===== src/rtl/dmem_arbiter_pkg.sv =====
`default_nettype none
// ============================================================================
//  Module      : dmem_arbiter_pkg
//  Description : Shared encodings for the data-memory arbiter: arbiter state,
//                read-return owner and the I/O region address bit.
//  Revision    : 1.0 - initial release
// ============================================================================
package dmem_arbiter_pkg;

  // Arbiter state: open arbitration or DMA burst ownership
  typedef enum logic [0:0] {
    ST_ARB  = 1'b0,
    ST_LOCK = 1'b1
  } arb_state_e;

  // Which requester a pending read belongs to
  typedef enum logic [0:0] {
    OWNER_CPU = 1'b0,
    OWNER_DMA = 1'b1
  } owner_e;

  // Byte-address bit that selects the memory-mapped I/O region
  localparam int IO_REGION_BIT = 31;

endpackage : dmem_arbiter_pkg
`default_nettype wire


===== src/rtl/dmem_arbiter_starve_counter.sv =====
`default_nettype none
// ============================================================================
//  Module      : dmem_arbiter_starve_counter
//  Description : Saturating count of consecutive cycles the DMA port was
//                denied. at_limit_o tells the arbiter to force a DMA win.
//  Revision    : 1.0 - initial release
// ============================================================================
module dmem_arbiter_starve_counter #(
  parameter int CNT_BITS     = 3,
  parameter int STARVE_LIMIT = 4
) (
  input  logic clk,
  input  logic reset,
  input  logic inc_i,
  input  logic clr_i,
  output logic at_limit_o
);

  localparam logic [CNT_BITS-1:0] LIMIT = CNT_BITS'(STARVE_LIMIT);

  logic [CNT_BITS-1:0] cnt_q;
  logic [CNT_BITS-1:0] cnt_d;

  // Clear wins over increment; increment stops once the limit is reached
  always_comb begin
    cnt_d = cnt_q;
    if (clr_i) begin
      cnt_d = '0;
    end else if (inc_i && (cnt_q != LIMIT)) begin
      cnt_d = cnt_q + 1'b1;
    end
  end

  // Counter register
  always_ff @(posedge clk or posedge reset) begin
    if (reset) begin
      cnt_q <= '0;
    end else begin
      cnt_q <= cnt_d;
    end
  end

  assign at_limit_o = (cnt_q == LIMIT);

endmodule : dmem_arbiter_starve_counter
`default_nettype wire


===== src/rtl/dmem_arbiter.sv =====
`default_nettype none
// ============================================================================
//  Module      : dmem_arbiter
//  Description : Shares the single-port, one-cycle-latency data memory between
//                the CPU load/store path and the DMA/debug-loader port. CPU has
//                priority, DMA gets a forced win after repeated denial, and DMA
//                can lock the memory for bursts. Read data returns to the
//                owner one cycle after the grant.
//  Revision    : 1.0 - initial release
// ============================================================================
module dmem_arbiter
  import dmem_arbiter_pkg::*;
#(
  parameter int DBITS        = 32,
  parameter int ADDR_BITS    = 11,
  parameter int STARVE_LIMIT = 4,
  parameter int CNT_BITS     = 3
) (
  input  logic                 clk,
  input  logic                 reset,
  // CPU port
  input  logic                 cpu_req,
  input  logic                 cpu_we,
  input  logic [DBITS-1:0]     cpu_addr,
  input  logic [DBITS-1:0]     cpu_wdata,
  output logic                 cpu_gnt,
  output logic                 cpu_rvalid,
  output logic [DBITS-1:0]     cpu_rdata,
  // DMA port
  input  logic                 dma_req,
  input  logic                 dma_we,
  input  logic                 dma_lock,
  input  logic [DBITS-1:0]     dma_addr,
  input  logic [DBITS-1:0]     dma_wdata,
  output logic                 dma_gnt,
  output logic                 dma_rvalid,
  output logic [DBITS-1:0]     dma_rdata,
  // Memory port
  output logic [ADDR_BITS-1:0] mem_addr,
  output logic [DBITS-1:0]     mem_wdata,
  output logic                 mem_we,
  input  logic [DBITS-1:0]     mem_rdata
);

  arb_state_e state_q;
  arb_state_e state_d;
  owner_e     rd_owner_q;
  owner_e     rd_owner_d;
  logic       rd_pending_q;
  logic       rd_pending_d;

  logic       w_cpu_win;
  logic       w_dma_win;
  logic       w_at_limit;
  logic       w_starve_inc;
  logic       w_starve_clr;

  // Only a few address bits reach the memory; fold the rest away explicitly
  logic       w_unused_addr_bits;
  assign w_unused_addr_bits = ^{cpu_addr, dma_addr};

  // Winner selection and next state; grants are held off while in reset
  always_comb begin
    w_cpu_win = 1'b0;
    w_dma_win = 1'b0;
    state_d   = state_q;
    unique case (state_q)
      ST_ARB: begin
        if (cpu_req && !(dma_req && w_at_limit)) begin
          w_cpu_win = 1'b1;
        end else if (dma_req) begin
          w_dma_win = 1'b1;
        end
        if (w_dma_win && dma_lock) begin
          state_d = ST_LOCK;
        end
      end
      ST_LOCK: begin
        w_dma_win = dma_req;
        if (!(dma_req && dma_lock)) begin
          state_d = ST_ARB;
        end
      end
      default: begin
        state_d = ST_ARB;
      end
    endcase
    if (reset) begin
      w_cpu_win = 1'b0;
      w_dma_win = 1'b0;
    end
  end

  assign cpu_gnt = w_cpu_win;
  assign dma_gnt = w_dma_win;

  // Memory port driven by the winner; I/O-region writes never reach memory
  always_comb begin
    mem_addr  = '0;
    mem_wdata = '0;
    mem_we    = 1'b0;
    if (w_cpu_win) begin
      mem_addr  = cpu_addr[ADDR_BITS+1:2];
      mem_wdata = cpu_wdata;
      mem_we    = cpu_we & ~cpu_addr[IO_REGION_BIT];
    end else if (w_dma_win) begin
      mem_addr  = dma_addr[ADDR_BITS+1:2];
      mem_wdata = dma_wdata;
      mem_we    = dma_we & ~dma_addr[IO_REGION_BIT];
    end
  end

  // Remember which port's read is in flight; owner only changes on a read
  always_comb begin
    rd_pending_d = (w_cpu_win & ~cpu_we) | (w_dma_win & ~dma_we);
    rd_owner_d   = rd_owner_q;
    if (w_cpu_win && !cpu_we) begin
      rd_owner_d = OWNER_CPU;
    end else if (w_dma_win && !dma_we) begin
      rd_owner_d = OWNER_DMA;
    end
  end

  // State and read-tracking registers; reset drops any pending read
  always_ff @(posedge clk or posedge reset) begin
    if (reset) begin
      state_q      <= ST_ARB;
      rd_pending_q <= 1'b0;
      rd_owner_q   <= OWNER_CPU;
    end else begin
      state_q      <= state_d;
      rd_pending_q <= rd_pending_d;
      rd_owner_q   <= rd_owner_d;
    end
  end

  assign cpu_rvalid = rd_pending_q && (rd_owner_q == OWNER_CPU);
  assign dma_rvalid = rd_pending_q && (rd_owner_q == OWNER_DMA);
  assign cpu_rdata  = cpu_rvalid ? mem_rdata : '0;
  assign dma_rdata  = dma_rvalid ? mem_rdata : '0;

  // Starvation only accrues while arbitrating; a grant or idle DMA clears it
  assign w_starve_inc = dma_req & ~w_dma_win & (state_q == ST_ARB);
  assign w_starve_clr = ~dma_req | w_dma_win;

  dmem_arbiter_starve_counter #(
    .CNT_BITS     (CNT_BITS),
    .STARVE_LIMIT (STARVE_LIMIT)
  ) u_starve (
    .clk        (clk),
    .reset      (reset),
    .inc_i      (w_starve_inc),
    .clr_i      (w_starve_clr),
    .at_limit_o (w_at_limit)
  );

endmodule : dmem_arbiter
`default_nettype wire


===== config.mk =====
export PLATFORM = asap7
export DESIGN_NAME = dmem_arbiter
export DESIGN_NICKNAME = d
export VERILOG_FILES = /design/src/rtl/dmem_arbiter_pkg.sv /design/src/rtl/dmem_arbiter_starve_counter.sv /design/src/rtl/dmem_arbiter.sv
export SDC_FILE = /design/constraint.sdc
export NUM_CORES = 1
export LEC_CHECK = 0
export ABC_AREA = 1
export ABC_CLOCK_PERIOD_IN_PS = 220
export BUFFER_PORTS_ARGS = -buffer_cell BUFx4_ASAP7_75t_R
export CORE_AREA = 1 1 10.3 10.5
export CORNER = BC
export DETAILED_ROUTE_END_ITERATION = 7
export DIE_AREA = 0 0 11.3 11.5
export PLACE_DENSITY = 0.81
export SYNTH_ARGS = -nofsm -noshare
export SYNTH_HDL_FRONTEND = slang
export SYNTH_SLANG_ARGS = --single-unit

===== constraint.sdc =====
# times in ps, capacitances in fF
create_clock -name clk -period 220 [get_ports clk]
set_input_delay 33 -clock clk [delete_from_list [all_inputs] [get_ports clk]]
set_output_delay 33 -clock clk [all_outputs]
set_load 5 [all_outputs]

==> results of run 1 <==
-- state kept, by name (all words and copies together), names as in the netlist --
name            cells
state_q             1
rd_owner_q          1
rd_pending_q        1
u_starve.cnt_q      3
-- logic make-up after synthesis --
logic type             after synthesis
AO/OA/AOI/OAI                        6
XOR/XNOR                             2
buffers and inverters               35
flip-flops                           6
AND/OR/NAND/NOR                    213
other                                1
-- worst min path at each step --
| stage | start | endpoint | cells after the start |
|---|---|---|---|
| floorplan | cpu_we | rd_pending_q | 1 |
| global placement | cpu_we | rd_pending_q | 2 |
| detailed placement | cpu_we | rd_pending_q | 2 |
| CTS | reset | rd_owner_q | 2 |
| global route | reset | rd_owner_q | 2 |
| finish | reset | rd_owner_q | 2 |
-- worst max-delay path, cell delays in order (launching register included) --
cell and delay, ps:
DFFASRHQNx1_ASAP7_75t_R 50, NAND3x2_ASAP7_75t_R 23, OAI21x1_ASAP7_75t_R 18, INVx3_ASAP7_75t_R 19
BUFx12f_ASAP7_75t_R 19, NAND3x1_ASAP7_75t_R 11, NAND2x2_ASAP7_75t_R 11, BUFx4_ASAP7_75t_R 22
-- layout by cell type (no fill, tap or decap), types with 8 or more instances in the layout --
master and count:
BUFx4_ASAP7_75t_R 211, BUFx6f_ASAP7_75t_R 34, AND3x1_ASAP7_75t_R 33, NAND3x1_ASAP7_75t_R 31
NAND2x2_ASAP7_75t_R 19, NAND2x1_ASAP7_75t_R 72, AND2x2_ASAP7_75t_R 34, NAND3x2_ASAP7_75t_R 15
INVx1_ASAP7_75t_R 8, BUFx3_ASAP7_75t_R 10
-- area by class of cell --
class | count | share of cell area
timing repair buffer | 262 | 0.478
multi-input combinational | 221 | 0.433
sequential | 6 | 0.0376
tap | 68 | 0.0328
inverter | 11 | 0.00916
tie | 6 | 0.00434
clock buffer | 3 | 0.00362
timing repair inverter | 1 | 0.000964
-- through the flow --
stage / std cells / cell area, um2 / total power [mW] / utilization / hold slack (ps)
after floorplan: 268 / 30.3 / 0.255 / - / 28.3
after global placement: 566 / 55.5 / 0.421 / 0.655 / 47.3
after detailed placement: 566 / 55.5 / 0.424 / 0.655 / 47.4
after CTS: 578 / 58.1 / 0.479 / 0.685 / 18.6
after global routing: 578 / 60.5 / 0.511 / 0.713 / 17.9
final: 578 / 60.5 / 0.496 / 0.713 / 18.3
-- what timing repair did --
action	in CTS	in global routing
endpoints found under the setup margin	43	45
pin swaps	4	7
resized for setup	46	39
cloned	3	0
setup buffers	6	1
-- routing by layer --
layer,up-vias,GRT usage,part of all wire
M4,132,0.0739,0.17
M2,1614,0.176,0.29
M6,4,0,0
M1,1313,-,-
M3,311,0.182,0.44
M7,-,0,0
M5,6,0.0465,0.10
-- report_power, final --
group	internal [mW]	switching [mW]	total, mW
clock network	0.0180	0.0136	0.0316
logic	0.211	0.215	0.426
registers	0.0344	0.00443	0.0388
total	0.263	0.233	0.496
==> results.md, run 1 <==
Timing:
- Summed over all failing endpoints, the final setup total negative slack is -555 ps.
- The final max-slew violation count is 0.
- The final number of setup-violating endpoints is 45.
- The final critical path time including I/O delays and setup is 238 ps.
- On the final layout, the worst clock skew is 0.913 ps.
- Setup repair after global routing could not meet its margin everywhere.
- The period utilization is 1.08.
- The tightest slew margin relative to the limit is 0.741.
- Once routing completed, OpenROAD measured the worst setup slack at -18.2 ps.
- The number of failing hold endpoints at the final stage was 0.
- Derived from the worst setup path, the maximum achievable clock frequency is 4200 MHz.
- The worst-margin pin slew is 83.0 ps.

Setup path:
- The end of the worst register-to-register path is rd_pending_q.
- STA classifies the critical path startpoint as a flip-flop.
- The source of the critical timing path is u_starve.cnt_q[0].
- STA puts the critical path data arrival time at 205 ps.
- Of all nets on the critical path, the largest fanout is 10.
- The worst setup path is of the reg2out kind.
- The slack of the worst reg-to-reg path is 53 ps.
- The worst register-to-register path begins at u_starve.cnt_q[0].
- The worst setup path is captured at an output pin.
- Counting cells, the worst reg-to-reg path comes to 6.
- The most critical setup path has its endpoint at mem_addr[5].
- The required time at the endpoint of the critical path is 187 ps.

Logic synthesis:
- Synthesis instantiated 22 different standard cells from the library.
- The leading cell type by number of instances after synthesis is NAND2x1_ASAP7_75t_R.
- Summed over all instances, the cell type with the most area after synthesis is NAND3x1_ASAP7_75t_R.
- After synthesis, the most frequently instantiated cells are NAND2x1_ASAP7_75t_R (73), NAND3x1_ASAP7_75t_R (45), AND2x2_ASAP7_75t_R (34), AND3x1_ASAP7_75t_R (33), NAND2x2_ASAP7_75t_R (18).
- Yosys attributes the largest share of cell area to NAND3x1_ASAP7_75t_R (24%), NAND2x1_ASAP7_75t_R (21%), AND2x2_ASAP7_75t_R (9.9%), AND3x1_ASAP7_75t_R (9.6%), NAND2x2_ASAP7_75t_R (8.7%).
- By area, the combinational part of the netlist is dominated by simple AND/OR/NAND/NOR gates.
- A synthesized cell averages 0.114 um2.
- The share of the Yosys chip area taken by registers is 0.0756.
- The share of synthesized cell area in full adder, half adder and majority cells is 0.
- After synthesis the netlist holds a flip-flop and latch count of 6.
- The fraction of the mapped netlist area in compound gates is 0.0213.
- The post-synthesis share of cell area spent on and, or, nand and nor gates is 0.776.
- Of the post-synthesis cell area, the dominant cell type holds 0.240.
- The yosys synthesis warning count is 1.
- The instance count of the mapped netlist is 263.
- The predominant post-synthesis flop cell is DFFASRHQNx1_ASAP7_75t_R.
- In this run the cell area of the synthesized design comes to 30.1 um2.
- Of the total synthesized cell area, the portion taken by XOR and XNOR cells is 0.0107.
- The fraction of registers with async set or reset after synthesis is 1.00.

Floorplan:
- The floorplan has 34 rows.
- The die footprint is 130 um2.
- The die extent in x is 11.3 um.
- For this configuration, the core starts out at a cell density of 0.355.
- The number of top-level design ports is 279.
- In this run the vertical extent of the chip is 11.5 um.
- The area of the core is 84.8 um2.

Placed design:
- OpenSTA, run right after detailed placement, puts the worst setup slack at 6.41 ps.
- The count of input and output buffers is 238.
- The HPWL after detailed placement is 906 um.
- At the end of routability-driven placement, the weighted congestion stood at 0.546.

Clocking:
- Clock tree synthesis selected as its root buffer the cell BUFx2_ASAP7_75t_R.
- CTS built an H-tree with a depth of 1.
- The CTS tree is done.
- The clock-pin transition on the worst setup and hold timing paths is 9 ps.
- The clock insertion delay at the later pin of the skew report is 26 ps.
- The total of hold buffers inserted after clock tree synthesis is 0.
- Buffers inserted during clock tree synthesis total 3.
- In this run the deepest clock path goes through 2 buffers.
- The number of sinks on the clock net is 6.

Routing:
- The number of detailed-route iterations in the first pass is 2.
- The average detailed-routed wire length per instance is 1.90 um.
- The residual DRC count is 0.
- The count of vias placed by the detailed router is 3,380.
- After detailed routing, the total wire length is 1100 um.
- In this run, the number of DRC markers left after iteration 0 of detailed routing was 50.
- The remaining antenna violation count after routing is 0.
- For this block, wires on M2 add up to 316 um.
- The sum of M4 wire segment lengths after detailed routing is 190 um.
- The length of routed M3 wiring is 479 um.
- In the routed layout, each cell is associated on average with a via count of 5.85.

Global route:
- For this run, the total global-route usage over all layers was measured as 0.0967.
- After global routing the overflow that remains totals 0.
- Entering global routing, the biggest net connects 35 pins.
- The first global-routing pass estimated 1630 um of wire.
- The number of global-route vias before repair was 3,386.

Power:
- Summed over all cells, the static leakage comes to 46.2 nW.
- The worst ir drop on vdd is 0.00449 V.
- The ratio of total power to cell area is 8200 nW/um2.

Run status:
- The checks that failed: setup timing.
- The flow ran to the end, but the final reports show violations.

Layout:
- The final net count is 679.
- The signed area change from the synthesized netlist to the final layout is 101%.
- The final antenna diode count is 0.
- The register cell area after layout is 2.27 um2.
- The multi-input logic area is 26.2 um2.
- In the final layout, the share of cells above drive strength 1 is 0.669.
- The number of inserted filler cells in the final layout is 436.

Job:
- The number of maximum-capacitance constraint violations is 0.

Hold path:
- In this run the worst hold path is classified as in2async.
Power figures use the tool's default switching activity.
==> run 2, diff against run 1 <==
--- a/config.mk
+++ b/config.mk
@@ -5,14 +5,13 @@
 export SDC_FILE = /design/constraint.sdc
 export NUM_CORES = 1
 export LEC_CHECK = 0
-export ABC_AREA = 1
-export ABC_CLOCK_PERIOD_IN_PS = 220
+export ABC_CLOCK_PERIOD_IN_PS = 250
 export BUFFER_PORTS_ARGS = -buffer_cell BUFx4_ASAP7_75t_R
-export CORE_AREA = 1 1 10.3 10.5
+export CORE_AREA = 1 1 9.9 10.1
 export CORNER = BC
 export DETAILED_ROUTE_END_ITERATION = 7
-export DIE_AREA = 0 0 11.3 11.5
-export PLACE_DENSITY = 0.81
+export DIE_AREA = 0 0 10.9 11.1
+export PLACE_DENSITY = 0.82
 export SYNTH_ARGS = -nofsm -noshare
 export SYNTH_HDL_FRONTEND = slang
 export SYNTH_SLANG_ARGS = --single-unit
==> constraint.sdc (replaced) <==
# times in ps, capacitances in fF
create_clock -name clk -period 250 [get_ports clk]
set_input_delay 37.5 -clock clk [delete_from_list [all_inputs] [get_ports clk]]
set_output_delay 37.5 -clock clk [all_outputs]
set_load 5 [all_outputs]
==> run 2 against run 1 <==
  * The run now ends clean
  * Via count grew 1.1%
  * Setup slack improved by 26 ps
  * Synthesized cell count increased by 3.0%
  * Final cell count shrank 1.7%
  * Non-clock buffer count decreased by 10
  * Global-route usage grew 0.66 points
  * Register-to-register slack improved by 33 ps
==> results.md, run 2 <==
Timing:
- The tightest slew margin relative to the limit is 0.712.
- Setup repair after global routing left no endpoint under its margin.
- The final number of setup-violating endpoints is 0.
- The final sum of negative setup slack is 0 ps.
- The number of failing hold endpoints at the final stage is 0.
- The upper clock frequency limit is 4130 MHz.
- For the finished layout, the period the worst path requires is 242 ps.
- Of the available clock period, the critical path in the final layout requires 0.969.
- The final max-slew violation count is 0.
- Across the routed clock network, the largest skew measured is 1.19 ps.
- The worst-margin pin slew is 92.0 ps.

Setup path:
- The highest-delay cell along the critical path is DFFASRHQNx1_ASAP7_75t_R.
- The end of the worst register-to-register path is rd_pending_q.
- The number of cells on the worst reg-to-reg path is 5.
- Data on the critical path is required at its endpoint by 213 ps.
- The worst register-to-register path has a setup slack of 86 ps.
- Following the worst setup path forward leads to its endpoint at mem_we.
- The kind of start point of the critical path is a flip-flop.
- Along the worst path, the maximum fanout reaches 32.
- The worst stage delay on the critical path is 51 ps.
- For the worst setup path, the data arrival time is 205 ps.
- The element type at the critical path end is an output pin.
- The critical path goes through NAND2x1, AO31x2, BUFx6f, AND4x1, OA21x2, BUFx4.
- The worst setup path is of the reg2out kind.
- The critical path starts at state_q.
- The source of the worst register-to-register timing path is state_q.

Logic synthesis:
- The biggest area contributor in the post-synthesis netlist is AND3x1_ASAP7_75t_R.
- The instance count of the mapped netlist is 271.
- The number of distinct library cells after synthesis is 22.
- The yosys synthesis warning count is 1.
- The number of register bits inferred by synthesis is 6.
- The share of the Yosys chip area taken by registers is 0.0879.
- The share of synthesized area in the top cell type comes to 0.409.
- Among all flip-flop cells after synthesis, the most frequent one is DFFASRHQNx1_ASAP7_75t_R.
- The average instance in the mapped netlist occupies 0.0954 um2.
- The fraction of registers with async set or reset after synthesis is 1.00.
- After synthesis, the cell types taking the most area are AND3x1_ASAP7_75t_R (41%), OR2x2_ASAP7_75t_R (15%), AND2x2_ASAP7_75t_R (13%), DFFASRHQNx1_ASAP7_75t_R (8.8%), BUFx2_ASAP7_75t_R (5.9%).
- In this run the cell area of the synthesized design comes to 25.9 um2.
- The most common cell in the synthesized netlist is AND3x1_ASAP7_75t_R.
- After synthesis, the most frequently instantiated cells are AND3x1_ASAP7_75t_R (121), OR2x2_ASAP7_75t_R (44), AND2x2_ASAP7_75t_R (37), BUFx2_ASAP7_75t_R (21), INVx1_ASAP7_75t_R (10).

Placed design:
- The standard cell area after detailed placement is 50.5 um2.
- The count of buffers added on input and output ports is 238.
- The wire-length estimate of the detail-placed layout is 903 um.
- The weighted congestion reported at the end of routability-driven placement is 0.555.

Clocking:
- The CTS tree is done.
- The later pin in the worst-skew pair is clocked with a latency of 26 ps.
- Post-CTS repair changed the size of 0 cells.
- The number of sinks on the clock net is 6.
- The number of setup buffers added after CTS is 0.
- CTS built an H-tree with a depth of 1.
- The clock root buffer is BUFx2_ASAP7_75t_R.
- The total of hold buffers inserted after clock tree synthesis is 0.
- The number of clock buffers added by TritonCTS is 3.
- Clock-pin slew was measured on the worst setup and hold paths at 9 ps.
- The largest buffer count on any clock path is 2.

Routing:
- The count of vias placed by the detailed router is 3,418.
- Dividing the detail-routed wire length by the instance count gives 1.89 um.
- The via density per instance is 6.02.
- The routed design has 1080 um of wire.
- In this run the remaining antenna-violating nets after routing total 0.
- The first detailed-routing pass ran for 4 iterations.
- In the routed design, unresolved DRC markers number 0.
- The detailed router finished its first iteration with 144 violations.

Power:
- Internal power comes to 0.205 mW.
- The switching power of the nets is 0.145 mW.
- The worst ir drop on vdd is 0.00190 V.
- Of the total power, the share spent switching nets is 0.415.
- The relative contribution of sequential cells to total power is 0.087.
- The share of total power dissipated in combinational logic is 0.833.
- Summed over all cells, the static leakage comes to 38.6 nW.
- The share of total power dissipated in the clock network is 0.080.
- The ratio of total power to cell area is 6870 nW/um2.
- The post-route total power is 0.350 mW.

Global route:
- The overall global routing resource usage is 0.103.
- The final global-route overflow total is 0.
- The number of global-route vias before repair is 3,193.
- Entering global routing, the biggest net connects 52 pins.
- The global-route wire length before repair is 1620 um.

Hold path:
- In this run the worst hold path is classified as in2reg.

Layout:
- The number of inserted filler cells in the final layout is 460.
- The register with the most flip-flops in the final layout is u_starve.cnt_q.
- The final antenna diode count is 0.
- The final standard cell utilization of the core is 0.646.
- The final net count is 671.
- The total non-filler cell area in the finished layout is 51.0 um2.
- In the final layout, the share of cells above drive strength 1 is 0.683.
- The signed area change from the synthesized netlist to the final layout is 97.1%.
- The register with the most flip-flops in the layout has 3 of them.
- The top cell types in the final layout, fill and taps aside, are BUFx4_ASAP7_75t_R (238), AND3x1_ASAP7_75t_R (121), OR2x2_ASAP7_75t_R (44).
- The leading cell type in the layout, fill and taps excluded is BUFx4_ASAP7_75t_R.

Floorplan:
- The die extent in x is 10.9 um.
- The die outline height is 11.1 um.
- In this run the core area contains 33 standard-cell rows.
- The initial utilization of the core area, before any placement, comes to 0.328.
- In this run the standard cell core region covers 78.9 um2.
- 279 I/O pins were placed.
- The die covers 121 um2.

Run status:
- The flow ran to the end, and the final reports show no timing, DRC or antenna violations.

Job:
- The number of maximum-capacitance constraint violations is 0.
[run 2: cell types whose count changed in the layout (fill, tap and decap cells not counted), moves of 27 or more]
cell	delta
AND3x1_ASAP7_75t_R	+88
BUFx4_ASAP7_75t_R	+27
BUFx6f_ASAP7_75t_R	-31
NAND2x1_ASAP7_75t_R	-69
NAND3x1_ASAP7_75t_R	-31
OR2x2_ASAP7_75t_R	+44
[run 2: final cells by class]
cell class / instances / area (um2) / share of cell area
inverters: 10 / 0.437 / 0.00858
tie cells: 6 / 0.262 / 0.00515
well taps: 66 / 1.92 / 0.0377
flip-flops and latches: 6 / 2.27 / 0.0446
multi-input cells: 225 / 20.2 / 0.396
repair buffers: 252 / 25.7 / 0.504
clock buffers: 3 / 0.219 / 0.00429
[run 2: logic make-up after synthesis]
| family | count (synthesis) | synth area share |
|---|---|---|
| AO/OA/AOI/OAI | 10 | 0.0479 |
| buffers and inverters | 39 | 0.130 |
| flip-flops | 6 | 0.0879 |
| other | 1 | 0.00169 |
| AND/OR/NAND/NOR | 215 | 0.732 |
[run 2: how the worst min path moves through the flow]
stage | from | endpoint | depth (start not counted)
3_3_place_gp | dma_lock | state_q | 2
5_1_grt | dma_lock | state_q | 2
4_1_cts | dma_lock | state_q | 2
3_5_place_dp | dma_lock | state_q | 2
2_1_floorplan | dma_lock | state_q | 1
6_report | dma_lock | state_q | 2
[run 2: power groups by stage]
| stage | Clock [mW] | Combinational [mW] | Sequential, mW |
|---|---|---|---|
| floorplan | 0 | 0.164 | 0.0309 |
| global placement | 0 | 0.289 | 0.0315 |
| detailed placement | 0 | 0.290 | 0.0316 |
| CTS | 0.0283 | 0.290 | 0.0312 |
| global route | 0.0296 | 0.301 | 0.0308 |
| finish | 0.0279 | 0.292 | 0.0306 |
[run 2: critical path, delay by kind of cell (launching register included)]
kind	cells	cell delay [ps]
AO/OA/AOI/OAI	2	37
flip-flops	1	51
buffers and inverters	2	41
AND/OR/NAND/NOR	2	41
[run 2: routing by layer]
layer,up-vias,global-route usage,wire (um)
M1,1374,-,-
M2,1597,0.221,375
M3,305,0.169,406
M4,142,0.0526,142
M5,0,0.0716,151
M6,0,0,0
M7,-,0,0
[run 2: per-stage QoR]
step	setup slack, ps	std cells	hold WS [ps]
final	7.81	568	26.4
after global routing	0.443	568	25.6
after CTS	1.52	565	25.9
after global placement	31.9	562	54.6
after floorplan	48.7	276	36.8
after detailed placement	30.7	562	54.7
==> run 3, diff against run 2 <==
--- a/config.mk
+++ b/config.mk
@@ -5,13 +5,13 @@
 export SDC_FILE = /design/constraint.sdc
 export NUM_CORES = 1
 export LEC_CHECK = 0
-export ABC_CLOCK_PERIOD_IN_PS = 250
+export ABC_CLOCK_PERIOD_IN_PS = 290
 export BUFFER_PORTS_ARGS = -buffer_cell BUFx4_ASAP7_75t_R
-export CORE_AREA = 1 1 9.9 10.1
+export CORE_AREA = 1 1 9.5 9.7
 export CORNER = BC
 export DETAILED_ROUTE_END_ITERATION = 7
-export DIE_AREA = 0 0 10.9 11.1
-export PLACE_DENSITY = 0.82
+export DIE_AREA = 0 0 10.5 10.7
+export PLACE_DENSITY = 0.88
 export SYNTH_ARGS = -nofsm -noshare
 export SYNTH_HDL_FRONTEND = slang
 export SYNTH_SLANG_ARGS = --single-unit
==> constraint.sdc (replaced) <==
# times in ps, capacitances in fF
create_clock -name clk -period 290 [get_ports clk]
set_input_delay 43.5 -clock clk [delete_from_list [all_inputs] [get_ports clk]]
set_output_delay 43.5 -clock clk [all_outputs]
set_load 5 [all_outputs]
==> run 3 against run 2 <==
  * Setup slack better by 9.4 ps
  * Register-to-register slack improved by 31 ps
  * Critical path depth unchanged
  * Critical endpoint is now mem_wdata[16]
==> results.md, run 3 (same netlist as run 2, synthesis figures left out) <==
Power:
- The standby leakage power is 38.3 nW.
- Across the VDD grid, the largest voltage drop is 0.00128 V.
- Internal power comes to 0.176 mW.
- Dividing total power by cell area gives a power density of 5970 nW/um2.
- The post-route total power is 0.301 mW.
- The portion of total power attributed to the clock network is 0.081.
- The share of total power dissipated in sequential elements is 0.089.
- The switching power of the nets is 0.126 mW.
- Of the total power, combinational logic draws 0.830.
- Of the total power, the share spent switching nets is 0.417.

Floorplan:
- The number of rows created at floorplan is 31.
- The floorplan step defined a core boundary enclosing 70.5 um2.
- The starting utilization of the core area is 0.367.
- 279 I/O pins were placed.
- The die extent in x is 10.5 um.
- In this run the vertical extent of the chip is 10.7 um.
- The floorplan step defined a die boundary enclosing 112 um2.

Global route:
- The overall global routing resource usage is 0.115.
- Entering global routing, the biggest net connects 52 pins.
- The number of global-route vias before repair is 3,416.
- The global-route wire length before repair is 1660 um.
- The final global-route overflow total is 0.

Setup path:
- The slack of the worst reg-to-reg path is 117 ps.
- The end of the worst register-to-register path is rd_pending_q.
- The classification of the worst setup path is reg2out.
- Measured in cells, the most critical reg-to-reg path has a length of 4.
- The startpoint identified for the worst register-to-register timing path is state_q.
- The element type at the critical path end is an output pin.
- In this run the worst path has a maximum fanout of 21.
- The critical path data arrival time is 229 ps.
- STA puts the critical path data required time at 247 ps.
- STA classifies the critical path startpoint as a flip-flop.

Clocking:
- Clock tree synthesis selected as its root buffer the cell BUFx2_ASAP7_75t_R.
- Counting along the longest clock path gives a buffer depth of 2.
- TritonCTS built the clock tree.
- After clock tree synthesis, the clock-pin slew on the worst setup and hold paths is 9 ps.
- The number of gates resized after CTS was 0.
- The number of clock buffers added by TritonCTS is 3.
- Post-CTS timing repair inserted 0 buffers for setup.
- The later pin in the worst-skew pair is clocked with a latency of 26 ps.
- The number of sinks on the clock net is 6.
- In this run the number of H-tree levels came out at 1.
- The total of hold buffers inserted after clock tree synthesis is 0.

Layout:
- The top cell types in the final layout, fill and taps aside, are BUFx4_ASAP7_75t_R (238), AND3x1_ASAP7_75t_R (121), OR2x2_ASAP7_75t_R (44).
- For this run, the post-layout net count is 665.
- The ratio of cells with drive above 1 in the final layout is 0.679.
- The register with the most flip-flops is u_starve.cnt_q.
- The register with the most flip-flops in the layout has 3 of them.
- The signed area change from the synthesized netlist to the final layout is 95.1%.
- After routing the design area is 50.5 um2.
- Leaving out fill and tap cells, the most frequent cell in the layout is BUFx4_ASAP7_75t_R.
- The final antenna diode count is 0.

Timing:
- The period utilization is 0.941.
- For the final database, setup skew stands at 1.19 ps.
- The routed design could run at a clock period as short as 273 ps.
- The final sum of negative setup slack is 0 ps.
- The final max-slew violation count is 0.
- The worst pin sits at a relative slew slack of 0.536.
- For the pin with the worst max-slew slack, the measured transition is 148 ps.
- Setup repair after global routing left no endpoint under its margin.
- Setup violations remaining at the end of the flow were counted as 0.
- The worst setup slack after layout is 17.2 ps.
- The worst hold slack across all endpoints is 32.1 ps.
- The number of failing hold endpoints at the final stage is 0.
- The upper clock frequency limit is 3670 MHz.

Routing:
- The routed design uses 170 um of M4 wire.
- For this run, design rule violations remaining after detail routing come to 0.
- The routed length on M2 is 341 um.
- The violation count after the first detailed-routing iteration is 63.
- Summed over all nets, wire length on M3 after detailed routing comes to 442 um.
- Once detail routing completed, the nets flagged for antenna violations numbered 0.
- The average detailed-routed wire length per instance is 1.97 um.
- Using the TritonRoute via totals, the vias-per-cell ratio works out to 6.14.
- The final routed wirelength across all metal layers is 1100 um.
- The first detailed-routing pass took 4 iterations.
- The detailed router placed 3,427 vias in this run.

Placed design:
- The count of input and output buffers is 238.
- The HPWL after detailed placement is 935 um.
- Once placement finished, the instance area stood at 50.2 um2.
- At the end of routability-driven placement, the weighted congestion stood at 0.579.
- The post-place setup slack is 47.0 ps.

Hold path:
- The path type of the worst min-delay path is in2reg.
- The start point of the worst hold path is dma_lock.
- The endpoint of the worst hold path is state_q.
- The cell depth of the worst hold path is 2.

Job:
- The tool flagged a number of max-cap violations equal to 0.

Run status:
- The flow ran to the end, and the final reports show no timing, DRC or antenna violations.
[run 3: power by group through the flow]
stage	clock, mW	combinational (mW)	sequential [mW]
global route	0.0259	0.258	0.0271
CTS	0.0244	0.251	0.0269
detailed placement	0	0.250	0.0273
global placement	0	0.249	0.0272
floorplan	0	0.141	0.0267
finish	0.0244	0.250	0.0269
[run 3: layer usage]
layer,up-vias,global-route usage
M4,142,0.0685
M3,318,0.211
M1,1362,-
M2,1603,0.218
M6,0,0
M7,-,0
M5,2,0.0677
[run 3: through the flow]
| step | instances | util |
|---|---|---|
| floorplan | 276 | - |
| global placement | 555 | 0.713 |
| detailed placement | 555 | 0.713 |
| CTS | 558 | 0.716 |
| global route | 558 | 0.716 |
| finish | 558 | 0.716 |
[run 3: worst max-delay path by stage]
stage	startpoint	endpoint	slack (ps)	depth (start not counted)
finish	state_q	mem_wdata[16]	17	6
global route	state_q	mem_wdata[11]	7	6
CTS	state_q	mem_wdata[19]	18	6
detailed placement	state_q	mem_wdata[19]	47	6
global placement	dma_req	mem_wdata[11]	46	7
floorplan	state_q	mem_we	83	5
[run 3: critical path, stage by stage (launching register included)]
cell and delay, ps:
DFFASRHQNx1_ASAP7_75t_R 57, NAND2x1_ASAP7_75t_R 18, AO31x2_ASAP7_75t_R 43, BUFx6f_ASAP7_75t_R 25
AND3x1_ASAP7_75t_R 19, OR2x2_ASAP7_75t_R 15, BUFx4_ASAP7_75t_R 21
[run 3: area by class of cell]
cell class,count,area (um2)
Tap cell,62,1.81
Tie cell,6,0.262
Sequential cell,6,2.27
Timing Repair Buffer,246,25.3
Inverter,10,0.437
Fill cell,419,20.0
Clock buffer,3,0.219
Multi-Input combinational cell,225,20.2
